===== config.mk =====
export PLATFORM = ihp-sg13g2
export DESIGN_NAME = quad_step_decoder_flat
export DESIGN_NICKNAME = d
export VERILOG_FILES = /design/src/rtl/quad_step_decoder_if.sv /design/src/rtl/quad_step_decoder.sv /design/src/flat_wrapper.sv
export SDC_FILE = /design/constraint.sdc
export NUM_CORES = 1
export LEC_CHECK = 0
export BUFFER_PORTS_ARGS = -buffer_cell sg13g2_buf_2
export CORE_AREA = 22 22 85 88
export DETAILED_ROUTE_END_ITERATION = 16
export DIE_AREA = 0 0 107 110
export MAX_ROUTING_LAYER = Metal4
export PLACE_DENSITY = 0.67
export SLEW_MARGIN = 20
export SYNTH_ARGS = -nofsm -noshare
export SYNTH_HDL_FRONTEND = slang
export SYNTH_SLANG_ARGS = --single-unit
export TNS_END_PERCENT = 5

===== constraint.sdc =====
create_clock -name clk -period 1.3 [get_ports clk]
set_input_delay 0.195 -clock clk [delete_from_list [all_inputs] [get_ports clk]]
set_output_delay 0.195 -clock clk [all_outputs]
set_load 0.05 [all_outputs]

===== src/rtl/quad_step_decoder_if.sv =====
// rtl/quad_step_decoder_if.sv - pin-side and counter-side signals of the quadrature step decoder
interface quad_step_decoder_if;
    logic en;
    logic enc_a;
    logic enc_b;
    logic step;
    logic updown;
    logic err;

    modport master (
        output en,
        output enc_a,
        output enc_b,
        input  step,
        input  updown,
        input  err
    );

    modport slave (
        input  en,
        input  enc_a,
        input  enc_b,
        output step,
        output updown,
        output err
    );
endinterface


===== src/rtl/quad_step_decoder.sv =====
// rtl/quad_step_decoder.sv - synchronised, debounced quadrature decoder producing step/updown; optional err via QDEC_ERR_EN
module quad_step_decoder #(
    parameter int DB_CYCLES      = 4,
    parameter int DB_W           = 3,
    parameter int EDGES_PER_STEP = 4
) (
    input  logic                 clk,
    input  logic                 reset,
    quad_step_decoder_if.slave   bus
);

    typedef enum logic {INIT, TRACK} state_t;

    localparam logic signed [2:0] ACC_MAX  = 3'(EDGES_PER_STEP - 1);
    localparam logic signed [2:0] ACC_MIN  = -ACC_MAX;
    localparam logic [DB_W-1:0]   CNT_LAST = DB_W'(DB_CYCLES - 1);

    state_t              state_q, state_d;
    logic [1:0]          ab_s1, ab_s, ab_prev;
    logic [1:0]          ab_f, ab_f_d;
    logic [DB_W-1:0]     cnt, cnt_d;
    logic signed [2:0]   acc, acc_d;
    logic                step_q, step_d;
    logic                updown_q, updown_d;
    logic                stable, differs, accept;
    logic                fwd, bwd, illegal;

    function automatic logic [1:0] gray_next(input logic [1:0] v);
        case (v)
            2'b00:   gray_next = 2'b01;
            2'b01:   gray_next = 2'b11;
            2'b11:   gray_next = 2'b10;
            default: gray_next = 2'b00;
        endcase
    endfunction

    // In INIT the reset value of ab_f must not mask a stable 00, so any stable value is accepted.
    assign stable  = (ab_s == ab_prev);
    assign differs = (state_q == INIT) || (ab_s != ab_f);
    assign accept  = stable && differs && (cnt == CNT_LAST);

    assign fwd     = (gray_next(ab_f) == ab_s);
    assign bwd     = (gray_next(ab_s) == ab_f);
    assign illegal = ((ab_f ^ ab_s) == 2'b11);

`ifdef QDEC_ERR_EN
    logic err_q, err_d;
`endif

    always_comb begin
        state_d  = state_q;
        ab_f_d   = ab_f;
        cnt_d    = cnt;
        acc_d    = acc;
        step_d   = 1'b0;
        updown_d = updown_q;
`ifdef QDEC_ERR_EN
        err_d    = 1'b0;
`endif
        if (!stable || !differs || accept)
            cnt_d = '0;
        else
            cnt_d = cnt + 1'b1;

        if (accept) begin
            ab_f_d = ab_s;
            if (state_q == INIT) begin
                state_d = TRACK;
            end else if (illegal) begin
                acc_d = '0;
`ifdef QDEC_ERR_EN
                err_d = 1'b1;
`endif
            end else if (fwd && bus.en) begin
                if (acc == ACC_MAX) begin
                    step_d   = 1'b1;
                    updown_d = 1'b1;
                    acc_d    = '0;
                end else begin
                    acc_d = acc + 3'sd1;
                end
            end else if (bwd && bus.en) begin
                if (acc == ACC_MIN) begin
                    step_d   = 1'b1;
                    updown_d = 1'b0;
                    acc_d    = '0;
                end else begin
                    acc_d = acc - 3'sd1;
                end
            end
        end

        // Holding acc at zero while disabled is what prevents a burst on re-enable.
        if (!bus.en)
            acc_d = '0;
    end

    always_ff @(posedge clk) begin
        if (reset) begin
            state_q  <= INIT;
            ab_s1    <= 2'b00;
            ab_s     <= 2'b00;
            ab_prev  <= 2'b00;
            ab_f     <= 2'b00;
            cnt      <= '0;
            acc      <= '0;
            step_q   <= 1'b0;
            updown_q <= 1'b1;
`ifdef QDEC_ERR_EN
            err_q    <= 1'b0;
`endif
        end else begin
            state_q  <= state_d;
            ab_s1    <= {bus.enc_a, bus.enc_b};
            ab_s     <= ab_s1;
            ab_prev  <= ab_s;
            ab_f     <= ab_f_d;
            cnt      <= cnt_d;
            acc      <= acc_d;
            step_q   <= step_d;
            updown_q <= updown_d;
`ifdef QDEC_ERR_EN
            err_q    <= err_d;
`endif
        end
    end

    assign bus.step   = step_q;
    assign bus.updown = updown_q;
`ifdef QDEC_ERR_EN
    assign bus.err    = err_q;
`else
    assign bus.err    = 1'b0;
`endif

endmodule


===== src/flat_wrapper.sv =====
// flat-port wrapper written by rule: the top's interface ports become plain ports
module quad_step_decoder_flat 
#(
    parameter int DB_CYCLES      = 4,
    parameter int DB_W           = 3,
    parameter int EDGES_PER_STEP = 4
)
  (clk, reset, bus_en, bus_enc_a, bus_enc_b, bus_step, bus_updown, bus_err);
  quad_step_decoder_if bus_i ();
  input  logic clk;
  input  logic reset;
  input wire logic [$bits(bus_i.en)-1:0] bus_en;
  input wire logic [$bits(bus_i.enc_a)-1:0] bus_enc_a;
  input wire logic [$bits(bus_i.enc_b)-1:0] bus_enc_b;
  output wire logic [$bits(bus_i.step)-1:0] bus_step;
  output wire logic [$bits(bus_i.updown)-1:0] bus_updown;
  output wire logic [$bits(bus_i.err)-1:0] bus_err;
  assign bus_i.en = bus_en;
  assign bus_i.enc_a = bus_enc_a;
  assign bus_i.enc_b = bus_enc_b;
  assign bus_step = bus_i.step;
  assign bus_updown = bus_i.updown;
  assign bus_err = bus_i.err;
  quad_step_decoder #(.DB_CYCLES(DB_CYCLES), .DB_W(DB_W), .EDGES_PER_STEP(EDGES_PER_STEP)) u_core (.clk(clk), .reset(reset), .bus(bus_i));
endmodule

# [Yosys cells after proc, flatten, opt, wreduce, memory -nomap -nowiden]
# Index checks and enable logic that the tools add are counted.
[totals] regBits=17 output_inout_bits=3 word_cells=64
[op_classes] addsub=3 eq_ne=13 n_mux=15 bitwise=5 reduce_logical=19
[ops] op="3-bit two-way mux" n=5
[ops] op="2-bit one-hot mux with 3 select lines" n=2
[ops] op="1-bit two-way mux" n=8
[ops] op="2-bit == test" n=3
[ops] op="2-bit == test (second input constant)" n=3
[ops] op="3-bit == test (second input constant)" n=2
[ops] op="6-bit AND reduction" n=1
[ops] op="2-bit by 1-bit == test with 1-bit output (second input constant)" n=2
[ops] op="1-bit logical AND" n=4
[ops] op="2-bit zero test" n=2
[ops] op="1-bit NOT" n=4
[ops] op="2-bit nonzero test" n=2
[ops] op="2-bit OR reduction" n=2
[ops] op="4-bit OR reduction" n=1
[ops] op="3-bit by 1-bit adder with 3-bit output (second input constant)" n=1
[ops] op="3-bit by 2-bit adder with 3-bit output (second input constant)" n=1
[ops] op="3-bit by 2-bit == test with 1-bit output (second input constant)" n=1
[ops] op="1-bit logical OR" n=3
[ops] op="3-bit AND reduction" n=1
[ops] op="3-bit nonzero test" n=1
[ops] op="3-bit by 2-bit subtractor with 3-bit output (second input constant)" n=1
[ops] op="1-bit zero test" n=2
[ops] op="2-bit inequality test" n=1
[ops] op="2-bit inequality test (second input constant)" n=1
[ops] op="2-bit bitwise XOR" n=1

# [Logic depth before layout (Yosys ltp)]
# Gate-level depths: netlist of run 1.
[depth] ltp_word=7 ltp_mapped=5 depth_no_buf=5

# [Worst setup path after synthesis of run 1]
# Ideal clock, no wire load.
[synth_path] path_kind="reg-to-reg" from="reg u_core.ab_s[1]" to="reg u_core.updown_q, in the netlist u_core.bus.updown" setup_ns=0.119 arrival_time_ns=1.021 required_time_ns=1.181 setup_slack_ns=0.160 path_stages_with_launch=6 cell_sequence="dfrbpq_1 -> xnor2_1 -> xor2_1 -> nand4_1 -> mux2_1 -> a21o_1"
[synth_between] elab_chain_cells=6 word_cells_on_any_way=21 cone_classes="eq/ne (8); mux (2); bitwise (2); reduce/logical (9)"
[synth_rtl] item="start: declaration" line_no="quad_step_decoder.sv:19" source="logic [1:0] ab_s1, ab_s, ab_prev;"
[synth_rtl] item="start signal: assignment" line_no="quad_step_decoder.sv:115" source="ab_s <= ab_s1;"
[synth_rtl] item="2-bit == test (tied with other cells)" line_no="quad_step_decoder.sv:29" source="case (v)"
[synth_rtl] item="2-bit one-hot mux with 3 select lines" line_no="quad_step_decoder.sv:29"
[synth_rtl] item="2-bit == test" line_no="quad_step_decoder.sv:43" source="assign bwd = (gray_next(ab_s) == ab_f);"
[synth_rtl] item="1-bit logical AND" line_no="quad_step_decoder.sv:82" source="end else if (bwd && bus.en) begin"
[synth_rtl] item="2-bit nonzero test (no source line)"
[synth_rtl] item="6-bit AND reduction (no source line)"
[synth_rtl] item="end signal: assignment" line_no="quad_step_decoder.sv:121" source="updown_q <= updown_d;"
[synth_rtl] item="end: declaration" line_no="quad_step_decoder.sv:24" source="logic updown_q, updown_d;"
# Several ways; a longest one is shown, not always the timed one.
# A chain may end at the register's enable or synchronous reset.

# [Worst setup path in the final report of run 1]
[layout_path] from="reg u_core.ab_s[0]" to="reg u_core.updown_q, in the netlist u_core.bus.updown"
# Same word-level chain as after synthesis.

==> flow_summary.toml, run 1 <==
[detailed_routing]
routedWlPerCell_um = 18.4
ant_nets = 0
viasPerCell = 5.36
drtIter0Drc = 56
vias = 659
first_pass_iters = 3
totalWireLength_um = 2270
drc = 0

[cells_and_area]
nNetsFinal = 127
stdcell_count = 123
diodes = 0
syn2layout_area_growth_pct = 15.8
drive_above_1_share_pct = 10.6

[pwr]
power_leakage_nw = 146
switching_share_pct = 16.6
p_int_mw = 0.828
ir_worst_vdd_v = 0.00356
p_switching_mw = 0.165
p_seq_share_pct = 73.4
power_frac_comb_pct = 6.2
p_per_area_nw_per_um2 = 545
p_clk_share_pct = 20.3

[critical_path]
crit_arrival_ns = 1.21
end_kind = "flip-flop"
critical_path_class = "flip-flop to flip-flop"
slowest_delay_ns = 0.25
cp-start-kind = "flip-flop"
worst_path_max_delay_cell = "dfrbpq_1"
crit_required_ns = 1.38
crit_fanout = 5
path_cells = "xnor2_1 -> xor2_1 -> nand4_1 -> mux2_1 -> a21o_1"

[floorplan]
die_width_um = 107
nWellTaps = 0
coreArea_um2 = 4040
fp.dieH_um = 110
io_pins = 8
rows = 17
die-area_um2 = 11800
initial_core_util_pct = 39.0

[place]
place_inst = 115
port_buffers = 6
gp_congestion = 0.581
dp_hpwl_um = 1720

[clock_network]
clockRootBuffer = "buf_2"
clock-sinks = 17
clk_path_buf_depth = 2
post_cts_resized = 0
cts_inserted_buffers = 5
clk_latency_ns = 0.19
cts_max_level = 2
path_clk_slew_ns = 0.06
cts_hold_repair.buffers = 0
tritoncts = "built"
postCtsSetupRepairBufs = 0

[grt]
antenna_found_initial = 0
grt_pass1_vias = 655
grt_pass1_wl_um = 3810
grt_start_max_net_pins = 9
grt_usage_pct = 4.38
overflow = 0

[sta]
grt_setup_unrepaired = "false"
hold_violations = 0
worst_pin_slew_ns = 0.276
max_freq_mhz = 881
final-setup-viol-count = 0
final_max_slew_viol_count = 0
fin_crit_ns = 1.13
slew_headroom_pct = 89.0
setup_tns_ns = 0
timing.final.crit_share_pct = 87.3
skew_ns = 0.00382
drv_fanout = 0

[synth]
yosysUniqueCellTypes = 26
synth_area_um2 = 1570
netlist_top_cells_count = "dfrbpq_1 (17), nor2_1 (9), nand2_1 (7), nor2b_1 (7), xor2_1 (5)"
seq_area_frac_synth_pct = 52.9
syn_inst = 90
avgSynthCellArea_um2 = 17.5
synth_most_common_cell = "dfrbpq_1"
synth_warnings = 1
synth_top_area_share_pct = 52.9
ys_top_cells_by_area = "dfrbpq_1 (53%), xor2_1 (4.6%), nor2_1 (4.1%)"
synth_ff_type = "dfrbpq_1"
yosys.area.top_type = "dfrbpq_1"
synth-seq-cells = 17

[flow_run]
max_cap_violations = 0

[min_path]
hp-class = "primary input to flip-flop"

[outcome]
outcome = "complete, no violations"
flip-flops by register name (all words and copies together), names as in the netlist:
signal	flops
u_core.ab_prev	2
u_core.ab_f	2
u_core.cnt	3
u_core.ab_s	2
u_core.acc	3
u_core.bus.step	1
u_core.state_q	1
u_core.bus.updown	1
u_core.ab_s1	2
worst max-delay path: cells and delay by family (launching register included):
kind	cells	cell delay (ns)
AOI/OAI and AO/OA	1	0.10
DFF	1	0.25
xor gates and xnor gates	2	0.30
and+or+nand+nor	1	0.20
muxes	1	0.18
layout make-up:
cell class	count	area, um2
clock inverters	3	16.3
tie cells	18	131
flip-flops and latches	17	833
inverters	4	21.8
repair buffers	11	92.5
clock buffers	5	45.4
fillers	237	2220
multi-input cells	65	684
through the flow:
step / power [mW] / hold WS [ns] / utilization [%] / area [um2] / setup WS, ns
CTS: 1.00 / 0.141 / 45.1 / 1820 / 0.152
finish: 0.993 / 0.153 / 45.1 / 1820 / 0.165
floorplan: 0.785 / 0.246 / - / 1690 / 0.160
global route: 1.04 / 0.124 / 45.1 / 1820 / 0.0364
detailed placement: 0.801 / 0.255 / 43.6 / 1760 / 0.170
global placement: 0.800 / 0.248 / 43.6 / 1760 / 0.224
metal layers:
layer	GRT usage [%]	share of wire, %	vias to the layer above	wire, um
Metal1	-	-	366	-
Metal2	8.21	58	281	1320
Metal3	4.81	39	12	879
Metal4	0	2.8	0	63
Metal5	-	0	-	0
cells in the final DEF (no fill, tap or decap):
master	n
nor2_1	9
buf_2	12
nand3b_1	3
tiehi	17
o21ai_1	3
nor3_2	1
nand4_1	4
a21oi_1	4
and4_1	1
xor2_1	5
tielo	1
buf_1	4
nor4_1	4
a22oi_1	1
a21o_1	2
nor3_1	1
inv_1	7
nand2_1	7
or3_1	1
a221oi_1	1
nand3_1	2
nor2b_1	7
dfrbpq_1	17
mux2_1	2
nand2b_1	3
xnor2_1	4
power by group through the flow:
stage | sequential, mW | clock [mW] | combinational [mW]
finish | 0.729 | 0.202 | 0.0619
global route | 0.729 | 0.239 | 0.0692
detailed placement | 0.740 | 0 | 0.0612
CTS | 0.728 | 0.214 | 0.0615
global placement | 0.740 | 0 | 0.0601
floorplan | 0.743 | 0 | 0.0419
final timing paths:
| check | from | to | slack [ns] | cells past startpoint |
|---|---|---|---|---|
| max | u_core.ab_s[0] | u_core.bus.updown | 0.17 | 5 |
| min | bus_enc_b | u_core.ab_s1[0] | 0.15 | 2 |
| max reg2reg | u_core.ab_s[0] | u_core.bus.updown | 0.17 | 5 |
| min reg2reg | u_core.ab_s1[1] | u_core.ab_s[1] | 0.27 | 1 |
kinds of logic after synthesis:
| kind of cell | Yosys count | synth area share, % |
|---|---|---|
| and+or+nand+nor | 43 | 25.6 |
| DFF | 17 | 52.9 |
| AOI/OAI and AO/OA | 11 | 7.26 |
| xor gates and xnor gates | 9 | 8.30 |
| buffers and inverters | 6 | 2.77 |
| muxes | 2 | 2.30 |
| other | 2 | 0.922 |
Note: power is estimated with default switching activity, not from simulation.
==> run 2, diff against run 1 <==
--- a/config.mk
+++ b/config.mk
@@ -5,12 +5,14 @@
 export SDC_FILE = /design/constraint.sdc
 export NUM_CORES = 1
 export LEC_CHECK = 0
+export ABC_AREA = 1
 export BUFFER_PORTS_ARGS = -buffer_cell sg13g2_buf_2
+export CAP_MARGIN = 20
 export CORE_AREA = 22 22 85 88
 export DETAILED_ROUTE_END_ITERATION = 16
 export DIE_AREA = 0 0 107 110
 export MAX_ROUTING_LAYER = Metal4
-export PLACE_DENSITY = 0.67
+export PLACE_DENSITY = 0.66
 export SLEW_MARGIN = 20
 export SYNTH_ARGS = -nofsm -noshare
 export SYNTH_HDL_FRONTEND = slang
==> flow_summary.toml, run 2 <==
[outcome]
outcome = "complete, no violations"

[grt]
overflow = 0
grt_pass1_vias = 656
grt_usage_pct = 4.11
grt_pass1_wl_um = 3580
grt_start_max_net_pins = 8
antenna_found_initial = 0

[floorplan]
die-area_um2 = 11800
fp.dieH_um = 110
coreArea_um2 = 4040
die_width_um = 107
io_pins = 8
rows = 17
nWellTaps = 0
initial_core_util_pct = 38.1

[cells_and_area]
biggestRegsByFlops = "u_core.acc: 3 flops, u_core.cnt: 3 flops"
nNetsFinal = 130
stdcell_count = 126
syn2layout_area_growth_pct = 14.6
diodes = 0
final_cell_mix = "dfrbpq_1 (17), tiehi (17), inv_1 (15)"
drive_above_1_share_pct = 15.1

[sta]
final-setup-viol-count = 0
whs_ns = 0.154
slew_headroom_pct = 91.6
drv_fanout = 0
fin_crit_ns = 1.08
worst_pin_slew_ns = 0.210
hold_violations = 0
layout_setup_ws_ns = 0.222
grt_setup_unrepaired = "false"
setup_tns_ns = 0
timing.final.crit_share_pct = 83.0
max_freq_mhz = 927
skew_ns = 0.00377
final_max_slew_viol_count = 0

[detailed_routing]
routedWlPerCell_um = 16.6
vias = 642
drtIter0Drc = 25
totalWireLength_um = 2090
viasPerCell = 5.10
first_pass_iters = 4
ant_nets = 0
drc = 0

[min_path]
hp-start = "bus_enc_b"
hp-class = "primary input to flip-flop"

[place]
dp_hpwl_um = 1670
pre_cts_ws_ns = 0.250
place_inst = 118
port_buffers = 6
gp_congestion = 0.574

[synth]
netlist_top_cells_count = "dfrbpq_1 (17), inv_1 (12), nor2_1 (11)"
synth_most_common_cell = "dfrbpq_1"
seq_area_frac_synth_pct = 54.1
yosysUniqueCellTypes = 20
synth_ff_type = "dfrbpq_1"
yosys.area_share.simple_pct = 25.7
synthMuxAreaShare_pct = 0
yosys.area.top_type = "dfrbpq_1"
synth-seq-cells = 17
synth_area_um2 = 1540
ys_top_cells_by_area = "dfrbpq_1 (54%), nor2_1 (5.2%), nand2_1 (4.7%)"
synth_top_area_share_pct = 54.1
syn_inst = 97
synth_compound_area_share_pct = 6.49
synth_warnings = 1
avgSynthCellArea_um2 = 15.9
synth_xor_area_share_pct = 7.55
synth_comb_area_leader = "simple AND/OR/NAND/NOR gates"

[clock_network]
cts_hold_repair.buffers = 0
post_cts_resized = 0
clk_latency_ns = 0.18
clockRootBuffer = "buf_2"
cts_inserted_buffers = 5
path_clk_slew_ns = 0.05
postCtsSetupRepairBufs = 0
cts_max_level = 2
clock-sinks = 17
clk_path_buf_depth = 2
tritoncts = "built"

[critical_path]
cp-start-kind = "flip-flop"
path_cells = "xnor2_1 -> nor2_2 -> nand2_2 -> nand2_1 -> nor2b_2 -> nand2_2 -> nor3_1"
timing.rr.start = "u_core.ab_s[0]"
crit_fanout = 6
critical_path_class = "flip-flop to flip-flop"
crit_buf_inv = 0
end_kind = "flip-flop"
crit_arrival_ns = 1.13
crit_family = "simple AND/OR/NAND/NOR gates"
crit_required_ns = 1.35
critPathLaunch = "u_core.ab_s[0]"
slowest_delay_ns = 0.23
crit_path_frequent_cell = "nand2_2"
worst_path_max_delay_cell = "dfrbpq_1"

[pwr]
ir_worst_vdd_v = 0.00599
power_leakage_nw = 144
p_per_area_nw_per_um2 = 553

[flow_run]
max_cap_violations = 0
-- run 2: cell count changes after synthesis, moves of 3 or more --
cell,delta
nor4_1,-4
nand2b_1,-3
nand3b_1,-3
inv_1,+8
nor2_2,+4
nand2_1,+3
-- run 2: where the power goes --
part / switching, mW / internal [mW] / total (mW)
sequential: 0.00641 / 0.718 / 0.724
combinational: 0.0333 / 0.0206 / 0.0539
clock: 0.115 / 0.0831 / 0.198
-- run 2: cell families (layout without fill, tap and decap cells) --
logic type,count (synthesis),after routing
other,2,18
and+or+nand+nor,45,45
DFF,17,17
AOI/OAI and AO/OA,11,11
buffers and inverters,14,27
xor gates and xnor gates,8,8
-- run 2: area by class of cell --
| cell class | instances | area, um2 |
|---|---|---|
| Clock inverter | 3 | 16.3 |
| Timing Repair Buffer | 7 | 61.7 |
| Fill cell | 264 | 2280 |
| Multi-Input combinational cell | 64 | 611 |
| Clock buffer | 5 | 45.4 |
| Tie cell | 18 | 131 |
| Sequential cell | 17 | 833 |
| Inverter | 12 | 65.3 |
-- run 2: worst reg2reg max path: cells and delay by family, from the launching register on --
kind	cells	stage delay (ns)
XOR/XNOR	1	0.15
flip-flops	1	0.23
AND/OR/NAND/NOR	6	0.57
-- run 2: worst paths after layout --
path | end | slack, ns | depth (start not counted)
max | u_core.bus.step | 0.22 | 7
min | u_core.ab_s1[0] | 0.15 | 2
max reg2reg | u_core.bus.step | 0.22 | 7
min reg2reg | u_core.ab_s[0] | 0.27 | 1
-- run 2: routing by layer --
layer   GRT usage (%)  vias to the layer above  wire length (um)
Metal1              -                      353                 -
Metal2           7.31                      276              1150
Metal3           4.81                       13               876
Metal5              -                        -                 0
Metal4              0                        0                61
-- run 2: stage by stage --
stage | instance area (um2) | power [mW] | util [%]
after detailed placement | 1700 | 0.789 | 42.1
after global routing | 1760 | 1.02 | 43.6
after global placement | 1700 | 0.788 | 42.1
after CTS | 1760 | 0.986 | 43.6
after floorplan | 1650 | 0.777 | -
final | 1760 | 0.976 | 43.6
==> run 3, diff against run 2 <==
==> constraint.sdc (replaced) <==
create_clock -name clk -period 1.1 [get_ports clk]
set_input_delay 0.165 -clock clk [delete_from_list [all_inputs] [get_ports clk]]
set_output_delay 0.165 -clock clk [all_outputs]
set_load 0.05 [all_outputs]
==> flow_summary.toml, run 3 (synthesis gave the netlist of run 2 again) <==
[floorplan]
io_pins = 8
initial_core_util_pct = 38.1
die-area_um2 = 11800
rows = 17
coreArea_um2 = 4040
fp.dieH_um = 110
die_width_um = 107
nWellTaps = 0

[sta]
worst_pin_slew_ns = 0.207
max_freq_mhz = 953
slew_headroom_pct = 91.7
final_max_slew_viol_count = 0
fin_crit_ns = 1.05
skew_ns = 0.00465
timing.final.crit_share_pct = 95.3
layout_setup_ws_ns = 0.0512
setup_tns_ns = 0
hold_violations = 0
drv_fanout = 0
final-setup-viol-count = 0

[cells_and_area]
syn2layout_area_growth_pct = 18.9
drive_above_1_share_pct = 19.7
final_cell_mix = "tiehi (17), inv_1 (15), dfrbpq_1 (13)"
fillers = 279
biggestRegsByFlops = "u_core.acc: 3 flops, u_core.cnt: 3 flops"
nNetsFinal = 136
stdcell_count = 132
layout_commonest_cell = "tiehi"
diodes = 0
final_util_pct = 45.3

[place]
dp_hpwl_um = 1790
place_inst = 118
port_buffers = 6
pre_cts_ws_ns = 0.0183
gp_congestion = 0.574

[pwr]
power_leakage_nw = 138
ir_worst_vdd_v = 0.00314
power_mw = 1.17
p_per_area_nw_per_um2 = 637

[critical_path]
ff2ff_path_depth = 8
end_kind = "flip-flop"
crit_arrival_ns = 1.12
crit_required_ns = 1.17
critical_path_class = "flip-flop to flip-flop"
cp-start-kind = "flip-flop"
r2r_slack_ns = 0.05
r2r_end = "u_core.bus.updown"
crit_fanout = 4
timing.rr.start = "u_core.ab_f[1]"

[min_path]
holdPathEnd = "u_core.ab_s1[0]"
min_path_cells = 2
hp-start = "bus_enc_b"
hp-class = "primary input to flip-flop"

[grt]
grt_pass1_wl_um = 3830
grt_start_max_net_pins = 8
grt_usage_pct = 4.31
grt_pass1_vias = 670
overflow = 0
antenna_found_initial = 0

[clock_network]
path_clk_slew_ns = 0.06
cts_inserted_buffers = 5
cts_hold_repair.buffers = 0
clk_path_buf_depth = 2
cts_max_level = 2
clock-sinks = 17
clockRootBuffer = "buf_2"
tritoncts = "built"
clk_latency_ns = 0.19

[detailed_routing]
highest_layer = "Metal4"
drt-metal2-wl_um = 1350
totalWireLength_um = 2270
routedWlPerCell_um = 17.2
route.metal3.wl_um = 901
drc = 0
dr_wl_metal4_um = 19
first_pass_iters = 4
viasPerCell = 4.84
drtIter0Drc = 40
ant_nets = 0
vias = 639

[flow_run]
max_cap_violations = 0

[outcome]
outcome = "complete, no violations"
## run 3: changes by cell type in the layout (fill, tap and decap cells not counted), sizes merged
cell | previous run | this run
buf | 12 | 18
## run 3: stage by stage
step                      cell area [um2]  hold WS (ns)
after global routing                 1830        0.0917
after CTS                            1760         0.112
after detailed placement             1700         0.250
after floorplan                      1650         0.240
final                                1830         0.119
after global placement               1700         0.248
## run 3: layer usage
metal / global-route usage [%] / up-vias
Metal5: - / -
Metal4: 0 / 0
Metal3: 4.62 / 4
Metal2: 8.21 / 268
Metal1: - / 367
## run 3: worst max path at each step
stage                             end      startpoint  depth (start not counted)
global placement        u_core.acc[2]  u_core.ab_s[1]                          9
detailed placement  u_core.bus.updown  u_core.ab_s[0]                          8
global route            u_core.acc[2]  u_core.ab_s[0]                          8
floorplan           u_core.bus.updown  u_core.ab_s[1]                          7
CTS                 u_core.bus.updown  u_core.ab_s[0]                          8
finish              u_core.bus.updown  u_core.ab_f[1]                          8
## run 3: power by group
part           switching [mW]  internal (mW)  total (mW)
combinational          0.0430         0.0275      0.0706
clock                   0.139         0.0983       0.238
sequential            0.00740          0.850       0.857
## run 3: final cells by class
cell class / instances / area, um2 / share of cell area (%)
sequential: 17 / 840 / 45.9
multi-input combinational: 64 / 619 / 33.8
tie: 18 / 131 / 7.14
timing repair buffer: 13 / 112 / 6.15
inverter: 12 / 65.3 / 3.57
clock buffer: 5 / 45.4 / 2.48
clock inverter: 3 / 16.3 / 0.893
## run 3: critical path: stages (launching register included)
cell and delay, ns:
dfrbpq_2 0.22, xnor2_1 0.13, buf_1 0.10, nand3_1 0.10
nand2_2 0.07, nor2b_2 0.15, nand2_2 0.07, nand2_1 0.04
nand3_1 0.05
## run 3: timing repair
action                     CTS  global route
setup buffers                0             6
gates resized for setup      0             6
setup endpoints to repair    0             7
